`src/rtl/bcd_pkg.sv`:
```
// bcd_pkg: shared digit type, stopwatch states and BCD helpers.
package bcd_pkg;
   typedef logic [3:0] bcd_t;
   typedef enum logic [1:0] {IDLE, RUN, STOP} sw_state_t;
   localparam bcd_t BCD_MAX = 4'd9;
   function automatic bcd_t bcd_inc(input bcd_t d, input logic c);
      return !c ? d : (d == BCD_MAX ? '0 : d + 4'd1);
   endfunction
endpackage

```
`src/rtl/btn_debounce.sv`:
```
// btn_debounce: 2-FF synchronizer, stability filter and one-cycle press pulse for an active-low pin.
module btn_debounce #(
   parameter int DEB_CYCLES = 500000
) (
   input  logic clk,
   input  logic rst_n,
   input  logic btn_n,
   output logic press
);
   localparam int CW = DEB_CYCLES > 1 ? $clog2(DEB_CYCLES) : 1;
   logic [1:0] sync;
   logic lvl, flip;
   logic [CW-1:0] cnt;
   // accept the new level on the DEB_CYCLES-th consecutive differing sample
   assign flip = (sync[1] != lvl) && (cnt == CW'(DEB_CYCLES - 1));
   always_ff @(posedge clk or negedge rst_n) begin
      if (!rst_n) begin
         sync  <= 2'b11;
         lvl   <= 1'b1;
         cnt   <= '0;
         press <= 1'b0;
      end else begin
         sync  <= {sync[0], btn_n};
         cnt   <= (sync[1] == lvl || flip) ? '0 : cnt + CW'(1);
         lvl   <= flip ? sync[1] : lvl;
         press <= flip & lvl;
      end
   end
endmodule

```
`src/rtl/bcd_stopwatch.sv`:
```
// bcd_stopwatch: 000.0-999.9 s BCD stopwatch with debounced start/stop and clear buttons.
// Define LAP_EN to let clear during RUN toggle a frozen lap display.
module bcd_stopwatch
   import bcd_pkg::*;
#(
   parameter int TICK_DIV   = 5000000,
   parameter int DEB_CYCLES = 500000
) (
   input  logic       clk,
   input  logic       rst_n,
   input  logic       btn_ss_n,
   input  logic       btn_clr_n,
   output logic [3:0] d3,
   output logic [3:0] d2,
   output logic [3:0] d1,
   output logic [3:0] d0,
   output logic       running,
   output logic       ovf
);
   localparam int TW = $clog2(TICK_DIV);
   sw_state_t st, st_n;
   bcd_t [3:0] dig, dig_n, inc;
   logic [TW-1:0] tcnt, tcnt_n;
   logic ss_p, clr_p, tick, ovf_n, c1, c2, c3, all9;

   btn_debounce #(.DEB_CYCLES(DEB_CYCLES)) u_ss  (.clk(clk), .rst_n(rst_n), .btn_n(btn_ss_n),  .press(ss_p));
   btn_debounce #(.DEB_CYCLES(DEB_CYCLES)) u_clr (.clk(clk), .rst_n(rst_n), .btn_n(btn_clr_n), .press(clr_p));

   assign tick = st == RUN && tcnt == TW'(TICK_DIV - 1);
   assign c1   = dig[0] == BCD_MAX;
   assign c2   = c1 && dig[1] == BCD_MAX;
   assign c3   = c2 && dig[2] == BCD_MAX;
   assign all9 = c3 && dig[3] == BCD_MAX;
   assign inc  = {bcd_inc(dig[3], c3), bcd_inc(dig[2], c2), bcd_inc(dig[1], c1), bcd_inc(dig[0], 1'b1)};

   always_comb begin
      st_n   = st;
      dig_n  = dig;
      ovf_n  = ovf;
      tcnt_n = st == RUN ? (tick ? '0 : tcnt + TW'(1)) : (st == IDLE ? '0 : tcnt);
      case (st)
         IDLE: st_n = ss_p ? RUN : IDLE;
         RUN: begin
            if (tick && all9) begin
               ovf_n = 1'b1;
               st_n  = STOP;
            end else begin
               dig_n = tick ? inc : dig;
               st_n  = ss_p ? STOP : RUN;
            end
         end
         STOP: begin
            // a start press is ignored once overflowed, leaving clear to act
            if (ss_p && !ovf) st_n = RUN;
            else if (clr_p) begin
               st_n  = IDLE;
               dig_n = '0;
               ovf_n = 1'b0;
            end
         end
         default: st_n = IDLE;
      endcase
   end

   always_ff @(posedge clk or negedge rst_n) begin
      if (!rst_n) begin
         st   <= IDLE;
         dig  <= '0;
         ovf  <= 1'b0;
         tcnt <= '0;
      end else begin
         st   <= st_n;
         dig  <= dig_n;
         ovf  <= ovf_n;
         tcnt <= tcnt_n;
      end
   end

   assign running = st == RUN;

`ifdef LAP_EN
   logic lap;
   bcd_t [3:0] snap;
   // hold only survives while staying in RUN
   always_ff @(posedge clk or negedge rst_n) begin
      if (!rst_n) begin
         lap  <= 1'b0;
         snap <= '0;
      end else begin
         lap <= st == RUN && st_n == RUN && (lap ^ clr_p);
         if (st == RUN && clr_p && !lap) snap <= dig;
      end
   end
   assign {d3, d2, d1, d0} = lap ? snap : dig;
`else
   assign {d3, d2, d1, d0} = dig;
`endif
endmodule

```
`config.mk`:
```
export PLATFORM = asap7
export DESIGN_NAME = bcd_stopwatch
export DESIGN_NICKNAME = d
export VERILOG_FILES = /design/src/rtl/bcd_pkg.sv /design/src/rtl/btn_debounce.sv /design/src/rtl/bcd_stopwatch.sv
export SDC_FILE = /design/constraint.sdc
export NUM_CORES = 1
export LEC_CHECK = 0
export BUFFER_PORTS_ARGS = -buffer_cell BUFx2_ASAP7_75t_R
export CORE_ASPECT_RATIO = 0.75
export CORE_MARGIN = 1.2
export CORE_UTILIZATION = 40
export CORNER = TC
export CTS_CLUSTER_DIAMETER = 20
export DETAILED_ROUTE_END_ITERATION = 6
export HOLD_SLACK_MARGIN = 12.0
export PLACE_DENSITY = 0.67
export SYNTH_ARGS = -nofsm -noshare
export SYNTH_HDL_FRONTEND = slang
export SYNTH_HIERARCHICAL = 1
export SYNTH_MINIMUM_KEEP_SIZE = 0
export SYNTH_SLANG_ARGS = --single-unit
```
`constraint.sdc`:
```
# times in ps, capacitances in fF
create_clock -name clk -period 330 [get_ports clk]
set_clock_uncertainty 10 [all_clocks]
set_input_delay 66 -clock clk [delete_from_list [all_inputs] [get_ports clk]]
set_output_delay 66 -clock clk [all_outputs]
set_load 2 [all_outputs]
```
* Word level (Yosys, flattened, before mapping)
Cells that the tools add are included.
Cells by class: mux-type cells 27, bitwise operators 2, add/subtract/negate cells 7, eq/ne operators 22, reduce and logical (&&, ||, !) cells 19
Operators by type and width (number):
- $mux W23 | 3
- $mux W16 | 4
- $add A19 B1 Y19 const B | 2
- $eq A19 B19 Y1 const B | 2
- $mux W19 | 2
- $pmux W16 S2 | 1
- $mux W4 | 7
- $add A23 B1 Y23 const B | 1
- $eq A23 B23 Y1 const B | 1
- $reduce_and A6 Y1 | 3
- $add A4 B1 Y4 const B | 4
- $eq A4 B4 Y1 const B | 4
- $ne A2 B1 Y1 const B | 6
- $logic_and A1 B1 Y1 | 8
- $mux W2 | 4
- $pmux W2 S3 | 1
- $reduce_and A5 Y1 | 1
- $mux W1 | 4
- $ne A2 B2 Y1 const B | 2
- $reduce_and A4 Y1 | 1
- $reduce_bool A2 Y1 | 2
- $ne A3 B2 Y1 const B | 1
- $and A1 B1 Y1 | 2
- $eq A1 B1 Y1 | 2
- 7 further kinds | 9
Word-level totals: register bits after elaboration 88, logic and storage cells 92, output and inout port bits 18, bits of input ports 4

* Longest topological paths before layout
Gate-level depths: netlist (run 1).
depth in word-level cells 7, depth in mapped cells 8, depth with buffers taken out 7

* By module
The synthesis (run 1) kept the hierarchy.
By module, submodules not included:
- bcd_stopwatch | cells an instance 294, area each 40.518 µm², seq. area each 15.921 µm², times used 1
- btn_debounce | cells an instance 98, area each 15.644 µm², seq. area each 8.719 µm², times used 2

* Worst setup path before layout (run 1)
No wires, ideal clock.
path type register to register, start point reg tcnt[2], end point reg st[1], path buffers 1, setup time 26.1 ps, data required time 293.9 ps, slack -7.6 ps, arrival time 301.5 ps, clock period less this slack 337.6 ps, cell stages (with the launch flop) 8, cell sequence DFFASRHQNx1 > OR4x2 > OR3x2 > OR2x2 > OR3x1 > BUFx6f > AO21x1 > AOI22x1
Between the ends: longest elaborated chain between the ends 5
RTL lines:
- start, declared | line bcd_stopwatch.sv:23 | logic [TW-1:0] tcnt, tcnt_n;
- start signal, assigned | line bcd_stopwatch.sv:75 | tcnt <= tcnt_n;
- $eq A23 B23 Y1 | line bcd_stopwatch.sv:29 | assign tick = st == RUN && tcnt == TW'(TICK_DIV - 1);
- $logic_and A1 B1 Y1 | line bcd_stopwatch.sv:29
- $logic_and A1 B1 Y1 | line bcd_stopwatch.sv:44 | if (tick && all9) begin
- $mux W2 | line bcd_stopwatch.sv:44
- $pmux W2 S3 | line bcd_stopwatch.sv:41 | case (st)
- end signal, assigned | line bcd_stopwatch.sv:72 | st <= st_n;
- end, declared | line bcd_stopwatch.sv:21 | sw_state_t st, st_n;
Every way passes these cells. A chain may end at the register's enable or synchronous reset.

* Final worst setup path (run 1)
start point reg tcnt[6], end point reg dig, in the netlist d1[2]
Between the ends: longest elaborated chain between the ends 5, elaborated cells on any way between the ends 6, those cells by class 3 x eq/ne; 3 x reduce/logical
RTL lines:
- $eq A23 B23 Y1 * | line bcd_stopwatch.sv:29
- $logic_and A1 B1 Y1 * | line bcd_stopwatch.sv:29
- $logic_and A1 B1 Y1 | line bcd_stopwatch.sv:44
- $ne A2 B2 Y1 (no line)
- $reduce_and A6 Y1 (no line) *
- end signal, assigned | line bcd_stopwatch.sv:73 | dig <= dig_n;
- end, declared | line bcd_stopwatch.sv:22 | bcd_t [3:0] dig, dig_n, inc;
Mark *: on every way between the ends. The rest lies on a longest branch, timed or not.

==> metrics.md, run 1 <==
| Metric | Value |
|---|---|
| Outcome | finished, final reports clean |
| Mapped cell area | 71.8 sq um |
| Achievable frequency | 3090 MHz |
| CTS Sinks | 88 |
| Max-capacitance violation count | 0 |
| Sum Neg Setup Slack | 0 ps |
| Hold Violations, Final | 0 |
| Post-CTS Setup Repair Bufs | 0 |
| Crit. End Element | flop |
| Clk slew on worst S/H paths | roughly 24 ps |
| Vias in the first global route | 4804 |
| Worst slew pin tran | 126 ps |
| Routed length on M4 | 122 um |
| Share of cells above drive strength 1 | 30.1% |
| CTS tree | built |
| RSZ-0062 raised after global routing | true |
| Crit path launch type | flop |
| GPL Wtd Cong | roughly 0.57 |
| Total Wirelength | 1360 um |
| ANT cells | 0 |
| DRT Pass-1 Iters | 4 |
| Crit share post-route | 98.2% |
| Max-slew headroom | around 61% |
| Synth area leader | DFFASRHQNx1 |
| Avg Inst Size Synth | 0.147 sq um |
| Yosys warning total | 34 |
| Synth cell count leaders | DFFASRHQNx1 (88), INVx1 (50), AND3x1 (39), NAND2x1 (30), OR4x1 (25) |
| Iteration-0 DRC Markers | 138 |
| DPL Wire Length | 1000 um |
| Post-route cell area | approximately 86 sq um |
| Tot Pwr | 0.396 mW |
| Max VDD drop | 2.68 mV |
| Clock power frac | 47.7% |
| Skew-Pair Late Insertion Delay | 65 ps |
| Vias post-DR | 5249 |
| Total CTS buffers | 9 |
| Netlist cell types | 41 |
| Die W | 17.9 um |
| Antenna-violating nets left | 0 |
| Sequential area share after synthesis | 46.5% |
| Type of the most critical hold path | primary input to asynchronous set/reset pin |
| Hold_ws | around 16 ps |
| Final max-slew violation count | 0 |
| Gate power share | about 7% |
| M2 WL | 559 um |
| Most frequent cell after synthesis | DFFASRHQNx1 |
| Sw frac | 31.7% |
| Largest cells by area after synthesis | DFFASRHQNx1 (46%), AND3x1 (4.8%), NAND2x1 (3.7%), OR4x1 (3.6%), OAI21x1 (3.1%) |
| Reg2Reg Depth | 7 |
| Layout Utilization | 49.2% |
| Leak | 68.8 nW |
| Htree depth | 3 |
| FFs w/ async S/R, synth | 100% |
| Clock Path Buffers | 2 |
| Num rows | 42 |
| IO Port Bufs | 21 |
| Remaining DRCs | 0 |
| Overall global routing resource usage | between 6 and 7% |
| Final layout net count | around 660 |
| P_int | 0.270 mW |
| Setup Crit Path Kind | flop to flop |
| CTS Root Cell | BUFx4 |
| Mapped Cells | 490 |
| Die H | 14.0 um |
| Core area | 175 sq um |
| Top cell type's share of synthesized area | 46.5% |
| #FFs+latches synth | 88 |
| DIE AREA | 250 sq um |
| Area Growth Syn to Fin | 19.5% |
| Routed WL per cell | 1.83 um |
| First-pass GRT wire length | between 2000 and 2500 um |
| Grt ovf | 0 |
| Largest net degree at the start of global routing | 34 |
| Post-layout min period | 324 ps |
| P per Cell Area | ~4600 mW/mm^2 |
| Sequential power share | 45.3% |
| WP data required | 367 ps |
| Initial Util | 41.1% |
| Dpl cell area | approximately 83 sq um |
| Routed length on M3 | 667 um |
| CP Data Arrival Time | 361 ps |
| Primary FF master, synth | DFFASRHQNx1 |
| Via-to-Cell Ratio | 7.05 |
| Setup-failing EPs final | 0 |
| IO Pins | 22 |
| Crit path max fanout | 7 |
| Sw Pwr | 0.125 mW |
==> final cells by class <==
class | instances | area (sq um)
clock buffer | 12 | 1.47
multi-input combinational | 329 | 34.7
sequential | 88 | 33.4
tap | 84 | 2.45
timing repair buffer | 86 | 7.28
tie | 88 | 3.85
inverter | 56 | 2.54
clock inverter | 2 | 0.160
fill | 868 | 88.7
==> timing repair <==
action / 4_1_cts / 5_1_grt
gates cloned: 0 / 2
hold buffers: 5 / 0
gates resized for setup: 1 / 3
hold endpoints to repair: 26 / 0
endpoints found under the setup margin: 1 / 9
pin swaps: 0 / 2
==> logic make-up (layout without fill, tap and decap cells) <==
group | count (synthesis) | in the layout | synth area share [%]
xor+xnor | 13 | 13 | 2.94
buf+inv | 72 | 156 | 5.46
other cells | 3 | 88 | 0.183
flops | 88 | 88 | 46.5
simple gates | 216 | 218 | 28.6
compound gates | 98 | 98 | 16.3
==> power groups by stage <==
stage	Combinational (mW)	Clock [mW]	Sequential (mW)
after CTS	0.0277	0.193	0.179
final	0.0277	0.189	0.179
after global placement	0.0263	0	0.185
after floorplan	0.0139	0	0.186
after detailed placement	0.0266	0	0.185
after global routing	0.0300	0.202	0.179
==> through the flow <==
step / std cells / setup slack (ps)
after CTS: 743 / 1.41
after detailed placement: 724 / 2.33
final: 745 / 5.99
after global placement: 724 / 2.90
after floorplan: 575 / -6.24
after global routing: 745 / -0.655
==> registers in the layout (all words and copies together), names as in the netlist <==
register / flops
d1: 4
d0: 4
u_ss/lvl: 1
ovf: 1
u_clr/press: 1
u_clr/cnt: 19
d3: 4
u_ss/press: 1
tcnt: 23
u_clr/sync: 2
d2: 4
st: 2
u_clr/lvl: 1
u_ss/cnt: 19
u_ss/sync: 2
==> worst paths after layout <==
path | endpoint | startpoint | slack [ps]
worst max-delay path | d1[2] | tcnt[6] | 6
worst min-delay path | tcnt[7] | rst_n | 16
worst max register to register | d1[2] | tcnt[6] | 6
worst min register to register | u_ss/sync[1] | u_ss/sync[0] | 36
max in group asynchronous | tcnt[17] | rst_n | 208
min in group clk | u_ss/sync[0] | btn_ss_n | 22
==> layout by cell type, fill, tap and decap left out, types with 6 or more instances in the layout <==
master,synthesis,routed
AND2x2,19,19
AND3x1,39,38
AND4x1,20,20
AND5x1,7,7
AO21x1,23,22
AO21x2,6,7
AO221x1,6,6
AOI21x1,6,6
BUFx2,11,25
BUFx3,2,59
BUFx4,0,9
DFFASRHQNx1,88,88
INVx1,50,50
INVx2,6,6
NAND2x1,30,30
NOR2x1,18,18
OA21x2,14,14
OAI21x1,19,19
OAI22x1,7,7
OR2x2,17,17
OR3x1,20,20
OR4x1,25,24
OR5x1,9,9
TIEHIx1,3,88
XNOR2x2,6,6
==> per-layer routing <==
metal | GRT usage (%) | part of all wire (%) | vias to the layer above
M1 | - | - | 1989
M2 | 16.4 | 41 | 2930
M3 | 13.2 | 49 | 308
M4 | 2.30 | 9.0 | 22
M5 | 0.901 | 0.88 | 0
M6 | 0 | 0 | 0
M7 | 0 | 0 | -
==> worst max-delay path, cell delays in order, from the launching register on <==
cell and delay (ps):
DFFASRHQNx1 74, AND3x1 31, AND5x1 49, AND3x1 35
BUFx3 26, NAND3x1 25, AO221x1 40, OAI22x1 16
No activity file was read; power rests on OpenSTA's default activity.
==> inputs of run 2 (changes only) <==
--- a/config.mk
+++ b/config.mk
@@ -14,6 +14,7 @@
 export DETAILED_ROUTE_END_ITERATION = 6
 export HOLD_SLACK_MARGIN = 12.0
 export PLACE_DENSITY = 0.67
+export SETUP_SLACK_MARGIN = 20.0
 export SYNTH_ARGS = -nofsm -noshare
 export SYNTH_HDL_FRONTEND = slang
 export SYNTH_HIERARCHICAL = 1
==> metrics.md, run 2 (same netlist as run 1, synthesis figures left out) <==
| Metric | Value |
|---|---|
| Reg2reg end | d0[3] |
| RSZ-0062 raised after global routing | true |
| Setup-failing EPs final | 0 (unchanged) |
| Final max-slew violation count | 0 (unchanged) |
| Buf+Inv Stages, Crit Path | 1 (unchanged) |
| IO Port Bufs | 21 (unchanged) |
| Core area | 175 sq um (unchanged) |
| GPL Wtd Cong | 0.554 (-2.0%) |
| Max reg flops | 23 (unchanged) |
| Remaining DRCs | 0 (unchanged) |
| Crit. path cell count | 6 (-1) |
| Antenna-violating nets left | 0 (unchanged) |
| Htree depth | 3 (unchanged) |
| IO Pins | 22 (unchanged) |
| CTS Root Cell | BUFx4 |
| Die W | 17.9 um (unchanged) |
| Share of cells above drive strength 1 | 34.7% (+4.6 points) |
| Setup Crit Path Kind | flop to flop |
| Via-to-Cell Ratio | 6.88 (-2.4%) |
| CP endpoint | d0[3] |
| Gate power share | 7.0% (about the same) |
| WP data required | 367 ps (about the same) |
| Clk slew on worst S/H paths | 26 ps (+2 ps) |
| Crit. End Element | flop |
| Max-capacitance violation count | 0 (unchanged) |
| CP top delay family | simple AND/OR/NAND/NOR gates |
| Final layout net count | 697 (+5.3%) |
| Largest net degree at the start of global routing | 47 (+38%) |
| Sw Pwr | 0.130 mW (+3.4%) |
| Crit path max fanout | 8 (+1) |
| Worst slew pin tran | 184 ps (+58.5 ps) |
| DRT Pass-1 Iters | 4 (unchanged) |
| Max-slew headroom | 42.4% (-18 points) |
| Sw frac | 31.6% (-0.066 points) |
| Max VDD drop | 2.37 mV (-12%) |
| Type of the most critical hold path | primary input to asynchronous set/reset pin |
| Hold_ws | 16.8 ps (+1.25 ps) |
| Crit share post-route | 95.5% (-2.7 points) |
| Clock Path Buffers | 2 (unchanged) |
| P_int | 0.280 mW (+3.7%) |
| Die H | 14.0 um (unchanged) |
| Crit path launch type | flop |
| Num rows | 42 (unchanged) |
| Highest-delay cell along the critical path | DFFASRHQNx1 |
| Overall global routing resource usage | 6.90% (+0.18 points) |
| Dpl cell area | 84.0 sq um (+0.63%) |
| Post-route cell area | 90.3 sq um (+5.2%) |
| Vias post-DR | 5378 (+2.5%) |
| Achievable frequency | 3170 MHz (+2.8%) |
| Total CTS buffers | 9 (unchanged) |
| DPL Wire Length | 997 um (-0.79%) |
| Clock power frac | 49.4% (+1.7 points) |
| Skew-Pair Late Insertion Delay | 65 ps (about the same) |
| Routed WL per cell | 1.81 um (-1.2%) |
| Outcome | finished, final reports clean |
| Reg2Reg Depth | 6 (-1) |
| Iteration-0 DRC Markers | 116 (-16%) |
| Leak | 78.6 nW (+14%) |
| Total Wirelength | 1410 um (+3.7%) |
| Biggest register | tcnt |
| ANT cells | 0 (unchanged) |
| CTS Sinks | 88 (unchanged) |
| Area Growth Syn to Fin | 25.7% |
| Grt ovf | 0 (unchanged) |
| DIE AREA | 250 sq um (unchanged) |
| P per Cell Area | 4540 mW/mm^2 (-1.5%) |
| Post-layout min period | 315 ps (-8.96 ps) |
| RR Startpoint | d0[2] |
| Initial Util | 41.1% (unchanged) |
| Commonest non-fill, non-tap cells in the layout | DFFASRHQNx1 (88), TIEHIx1 (88), BUFx3 (84) |
| Worst setup path startpoint | d0[2] |
| First-pass GRT wire length | 2310 um (+3.4%) |
| Hold Violations, Final | 0 (unchanged) |
| Crit-path cells | INVx2, OR4x1, OR4x2, NAND3x2, AO211x2, AND3x2 |
| CTS tree | built |
| Layout Utilization | 51.7% (+2.6 points) |
| CP Data Arrival Time | 352 ps (-9 ps) |
| Biggest regs | tcnt (23), u_clr/cnt (19), u_ss/cnt (19) |
| Reg2Reg Setup Slack | 15 ps (+9 ps) |
| Vias in the first global route | 4980 (+3.7%) |
| Sequential power share | 43.7% (-1.6 points) |
| CP max stage delay | 69 ps (-5 ps) |
-- run 2: cell types whose count changed in the layout (fill, tap and decap cells not counted), sizes merged --
cell	previous run	this run
AO21	29	30
BUF	98	133
INV	58	59
-- run 2: area by class of cell --
type / count / area (sq um)
clock buffer: 13 / 1.60
tap: 84 / 2.45
inverter: 56 / 2.57
clock inverter: 3 / 0.248
fill: 891 / 84.3
timing repair buffer: 120 / 10.8
sequential: 88 / 33.4
multi-input combinational: 330 / 35.4
tie: 88 / 3.85
-- run 2: timing repair --
| action | in CTS | in global routing |
|---|---|---|
| hold buffers | 5 | 0 |
| setup buffers | 12 | 18 |
| gates resized for setup | 11 | 8 |
| pin swaps | 15 | 20 |
| gates cloned | 3 | 0 |
| endpoints found under the hold margin | 10 | 0 |
| endpoints found under the setup margin | 31 | 26 |
-- run 2: worst min-delay path by stage --
| stage | end | slack [ps] |
|---|---|---|
| after floorplan | u_clr/lvl | 29 |
| final | tcnt[2] | 17 |
| after CTS | u_ss/sync[0] | 19 |
| after detailed placement | u_ss/sync[1] | 37 |
| after global placement | u_ss/sync[1] | 37 |
| after global routing | u_ss/sync[0] | 16 |
-- run 2: worst register-to-register path: cells and delay by family, from the launching register on --
family,cells,stage delay [ps]
AOI/OAI and AO/OA,1,36
DFF,1,69
and+or+nand+nor,4,171
buffers and inverters,1,12
-- run 2: metrics by stage --
step	total power, mW	setup slack (ps)	std cells	TNS (ps)
after floorplan	0.200	-6.24	575	-13.1
after global placement	0.212	3.72	728	0
after detailed placement	0.212	-1.72	728	-1.72
after CTS	0.414	12.7	764	0
after global routing	0.426	13.0	782	0
final	0.410	15.0	782	0
-- run 2: power by group through the flow --
stage	registers, mW	logic (mW)	clock network, mW
floorplan	0.186	0.0139	0
global placement	0.185	0.0267	0
detailed placement	0.185	0.0269	0
CTS	0.179	0.0283	0.206
global route	0.179	0.0308	0.216
finish	0.179	0.0286	0.202
-- run 2: metal layers --
layer  GRT usage [%]  routed length [um]
M4              2.00                 110
M6                 0                   0
M5              1.15                  18
M2              15.9                 563
M3              14.5                 720
M7                 0                   0
==> inputs of run 3 (changes only) <==
--- a/config.mk
+++ b/config.mk
@@ -15,6 +15,7 @@
 export HOLD_SLACK_MARGIN = 12.0
 export PLACE_DENSITY = 0.67
 export SETUP_SLACK_MARGIN = 20.0
+export SLEW_MARGIN = 15
 export SYNTH_ARGS = -nofsm -noshare
 export SYNTH_HDL_FRONTEND = slang
 export SYNTH_HIERARCHICAL = 1
==> constraint.sdc (replaced) <==
# times in ps, capacitances in fF
create_clock -name clk -period 330 [get_ports clk]
set_clock_uncertainty 10 [all_clocks]
set_input_delay 0 -clock clk [delete_from_list [all_inputs] [get_ports clk]]
set_output_delay 0 -clock clk [all_outputs]
set_load 2 [all_outputs]
==> metrics.md, run 3 (same netlist as run 1, synthesis figures left out) <==
| Metric | Value |
|---|---|
| IO Pins | 22 (unchanged) |
| Total CTS buffers | 9 (unchanged) |
| Htree depth | 3 (unchanged) |
| CP Data Arrival Time | 345 ps (-8 ps) |
| IO Port Bufs | 21 (unchanged) |
| Achievable frequency | 3250 MHz (+2.4%) |
| Antenna-violating nets left | 0 (unchanged) |
| Sw frac | 34.7% (+3.1 points) |
| CP max stage delay | 65 ps (-4 ps) |
| P per Cell Area | 4460 mW/mm^2 (-1.9%) |
| Setup Crit Path Kind | flop to flop |
| Highest-delay cell along the critical path | DFFASRHQNx1 |
| Total Wirelength | 1400 um (-0.92%) |
| DRT Pass-1 Iters | 4 (unchanged) |
| DIE AREA | 250 sq um (unchanged) |
| Crit path launch type | flop |
| GPL Wtd Cong | 0.555 (about the same) |
| Routed WL per cell | 1.78 um (-1.7%) |
| RSZ-0062 raised after global routing | true |
| Max reg flops | 23 (unchanged) |
| Remaining DRCs | 0 (unchanged) |
| Iteration-0 DRC Markers | 118 (+1.7%) |
| Via-to-Cell Ratio | 6.87 (-0.17%) |
| Core area | 175 sq um (unchanged) |
| Sequential power share | 44.7% (+1.0 points) |
| P_int | 0.261 mW (-6.8%) |
| CTS Sinks | 88 (unchanged) |
| Crit-path cells | OR4x2, OR3x2, BUFx3, OR3x1, NOR2x1, XOR2x2, OAI22x1 |
| Largest net degree at the start of global routing | 37 (-21%) |
| First-pass GRT wire length | 2340 um (+1.2%) |
| Die W | 17.9 um (unchanged) |
| Clk slew on worst S/H paths | 28 ps (+2 ps) |
| Leak | 76.3 nW (-2.9%) |
| Crit path max fanout | 3 (-5) |
| CTS tree | built |
| Vias in the first global route | 5012 (+0.64%) |
| Skew-Pair Late Insertion Delay | 66 ps (about the same) |
| Initial Util | 41.1% (unchanged) |
| WP data required | 367 ps (about the same) |
| Commonest non-fill, non-tap cells in the layout | DFFASRHQNx1 (88), TIEHIx1 (88), BUFx3 (84) |
| Share of cells above drive strength 1 | 35.2% (+0.56 points) |
| Vias post-DR | 5410 (+0.60%) |
| Biggest register | tcnt |
| Grt ovf | 0 (unchanged) |
| Final max-slew violation count | 0 (unchanged) |
| Dpl cell area | 83.7 sq um (-0.35%) |
| Overall global routing resource usage | 6.91% (+0.0081 points) |
| Gate power share | 7.7% (+0.7 points) |
| CTS Root Cell | BUFx4 |
| Area Growth Syn to Fin | 25.1% |
| FILL cells | 870 (-2.4%) |
| Post-layout min period | 308 ps (-7.43 ps) |
| Final layout net count | 703 (+0.86%) |
| Post-route cell area | 89.8 sq um (-0.52%) |
| Crit share post-route | 93.2% (-2.3 points) |
| Type of the most critical hold path | primary input to asynchronous set/reset pin |
| Setup-failing EPs final | 0 (unchanged) |
| Register Area | 33.4 sq um (unchanged) |
| Biggest regs | tcnt (23), u_clr/cnt (19), u_ss/cnt (19) |
| Worst slew pin tran | 181 ps (-2.94 ps) |
| Max-slew headroom | 43.3% (+0.92 points) |
| Crit. End Element | flop |
| Sw Pwr | 0.139 mW (+7.2%) |
| Max VDD drop | 2.51 mV (+6.0%) |
| DPL Wire Length | 982 um (-1.5%) |
| Layout Utilization | 51.5% (-0.27 points) |
| ANT cells | 0 (unchanged) |
| Outcome | finished, final reports clean |
| Clock Path Buffers | 2 (unchanged) |
| Num rows | 42 (unchanged) |
| Die H | 14.0 um (unchanged) |
| Max-capacitance violation count | 0 (unchanged) |
| Multi-input logic area | 35.2 sq um (-0.45%) |
| Hold Violations, Final | 0 (unchanged) |
| Clock power frac | 47.6% (-1.8 points) |
-- run 3: per-layer routing --
| layer | GRT usage (%) | vias to the layer above | routed length, um |
|---|---|---|---|
| M7 | 0 | - | 0 |
| M6 | 0 | 0 | 0 |
| M5 | 1.18 | 0 | 18 |
| M4 | 1.96 | 24 | 112 |
| M3 | 14.1 | 289 | 717 |
| M2 | 16.4 | 3022 | 551 |
| M1 | - | 2075 | - |
-- run 3: repair_timing --
action / 4_1_cts / 5_1_grt
gates resized for setup: 9 / 4
cloned: 2 / 1
pin swaps: 8 / 12
setup endpoints to repair: 30 / 22
hold buffers: 18 / 0
endpoints found under the hold margin: 90 / 0
setup buffers: 11 / 14
-- run 3: worst paths after layout --
kind / startpoint / to / slack, ps / depth (start not counted)
setup reg to reg: tcnt[2] / tcnt[9] / 22 / 7
setup / recovery: tcnt[2] / tcnt[9] / 22 / 7
hold / removal: rst_n / tcnt[0] / 20 / 7
hold reg to reg: u_clr/sync[0] / u_clr/sync[1] / 35 / 1
min in group clk: btn_clr_n / u_clr/sync[0] / 22 / 7
max in group asynchronous: rst_n / u_ss/cnt[11] / 176 / 7
-- run 3: final cells by class --
class | count | area share [%]
Multi-Input combinational cell | 330 | 39.2
Sequential cell | 88 | 37.1
Timing Repair Buffer | 126 | 11.9
Tie cell | 88 | 4.29
Inverter | 56 | 2.84
Tap cell | 84 | 2.73
Clock buffer | 11 | 1.33
Clock inverter | 5 | 0.536
-- run 3: power by group through the flow --
stage	clock (mW)	combinational [mW]	sequential [mW]
finish	0.191	0.0307	0.179
global placement	0	0.0262	0.185
global route	0.203	0.0331	0.179
detailed placement	0	0.0263	0.185
CTS	0.194	0.0304	0.179
floorplan	0	0.0139	0.186
-- run 3: worst max-delay path: cells and delay by family, from the launching register on --
kind,cells,cell delay (ps)
AND/OR/NAND/NOR,4,146
buffers and inverters,1,24
flip-flops,1,65
AO/OA/AOI/OAI,1,13
XOR/XNOR,1,29
-- run 3: metrics by stage --
stage               setup WS [ps]  setup TNS (ps)  std cells  power (mW)  hold WS, ps
floorplan                   -6.24           -13.1        575       0.200        -36.7
global placement            -4.90           -10.7        726       0.211        -4.45
detailed placement          -7.94           -32.7        726       0.212        -4.49
CTS                          14.7               0        773       0.404         18.4
global route                 14.2               0        788       0.415         17.2
finish                       22.4               0        788       0.400         19.9
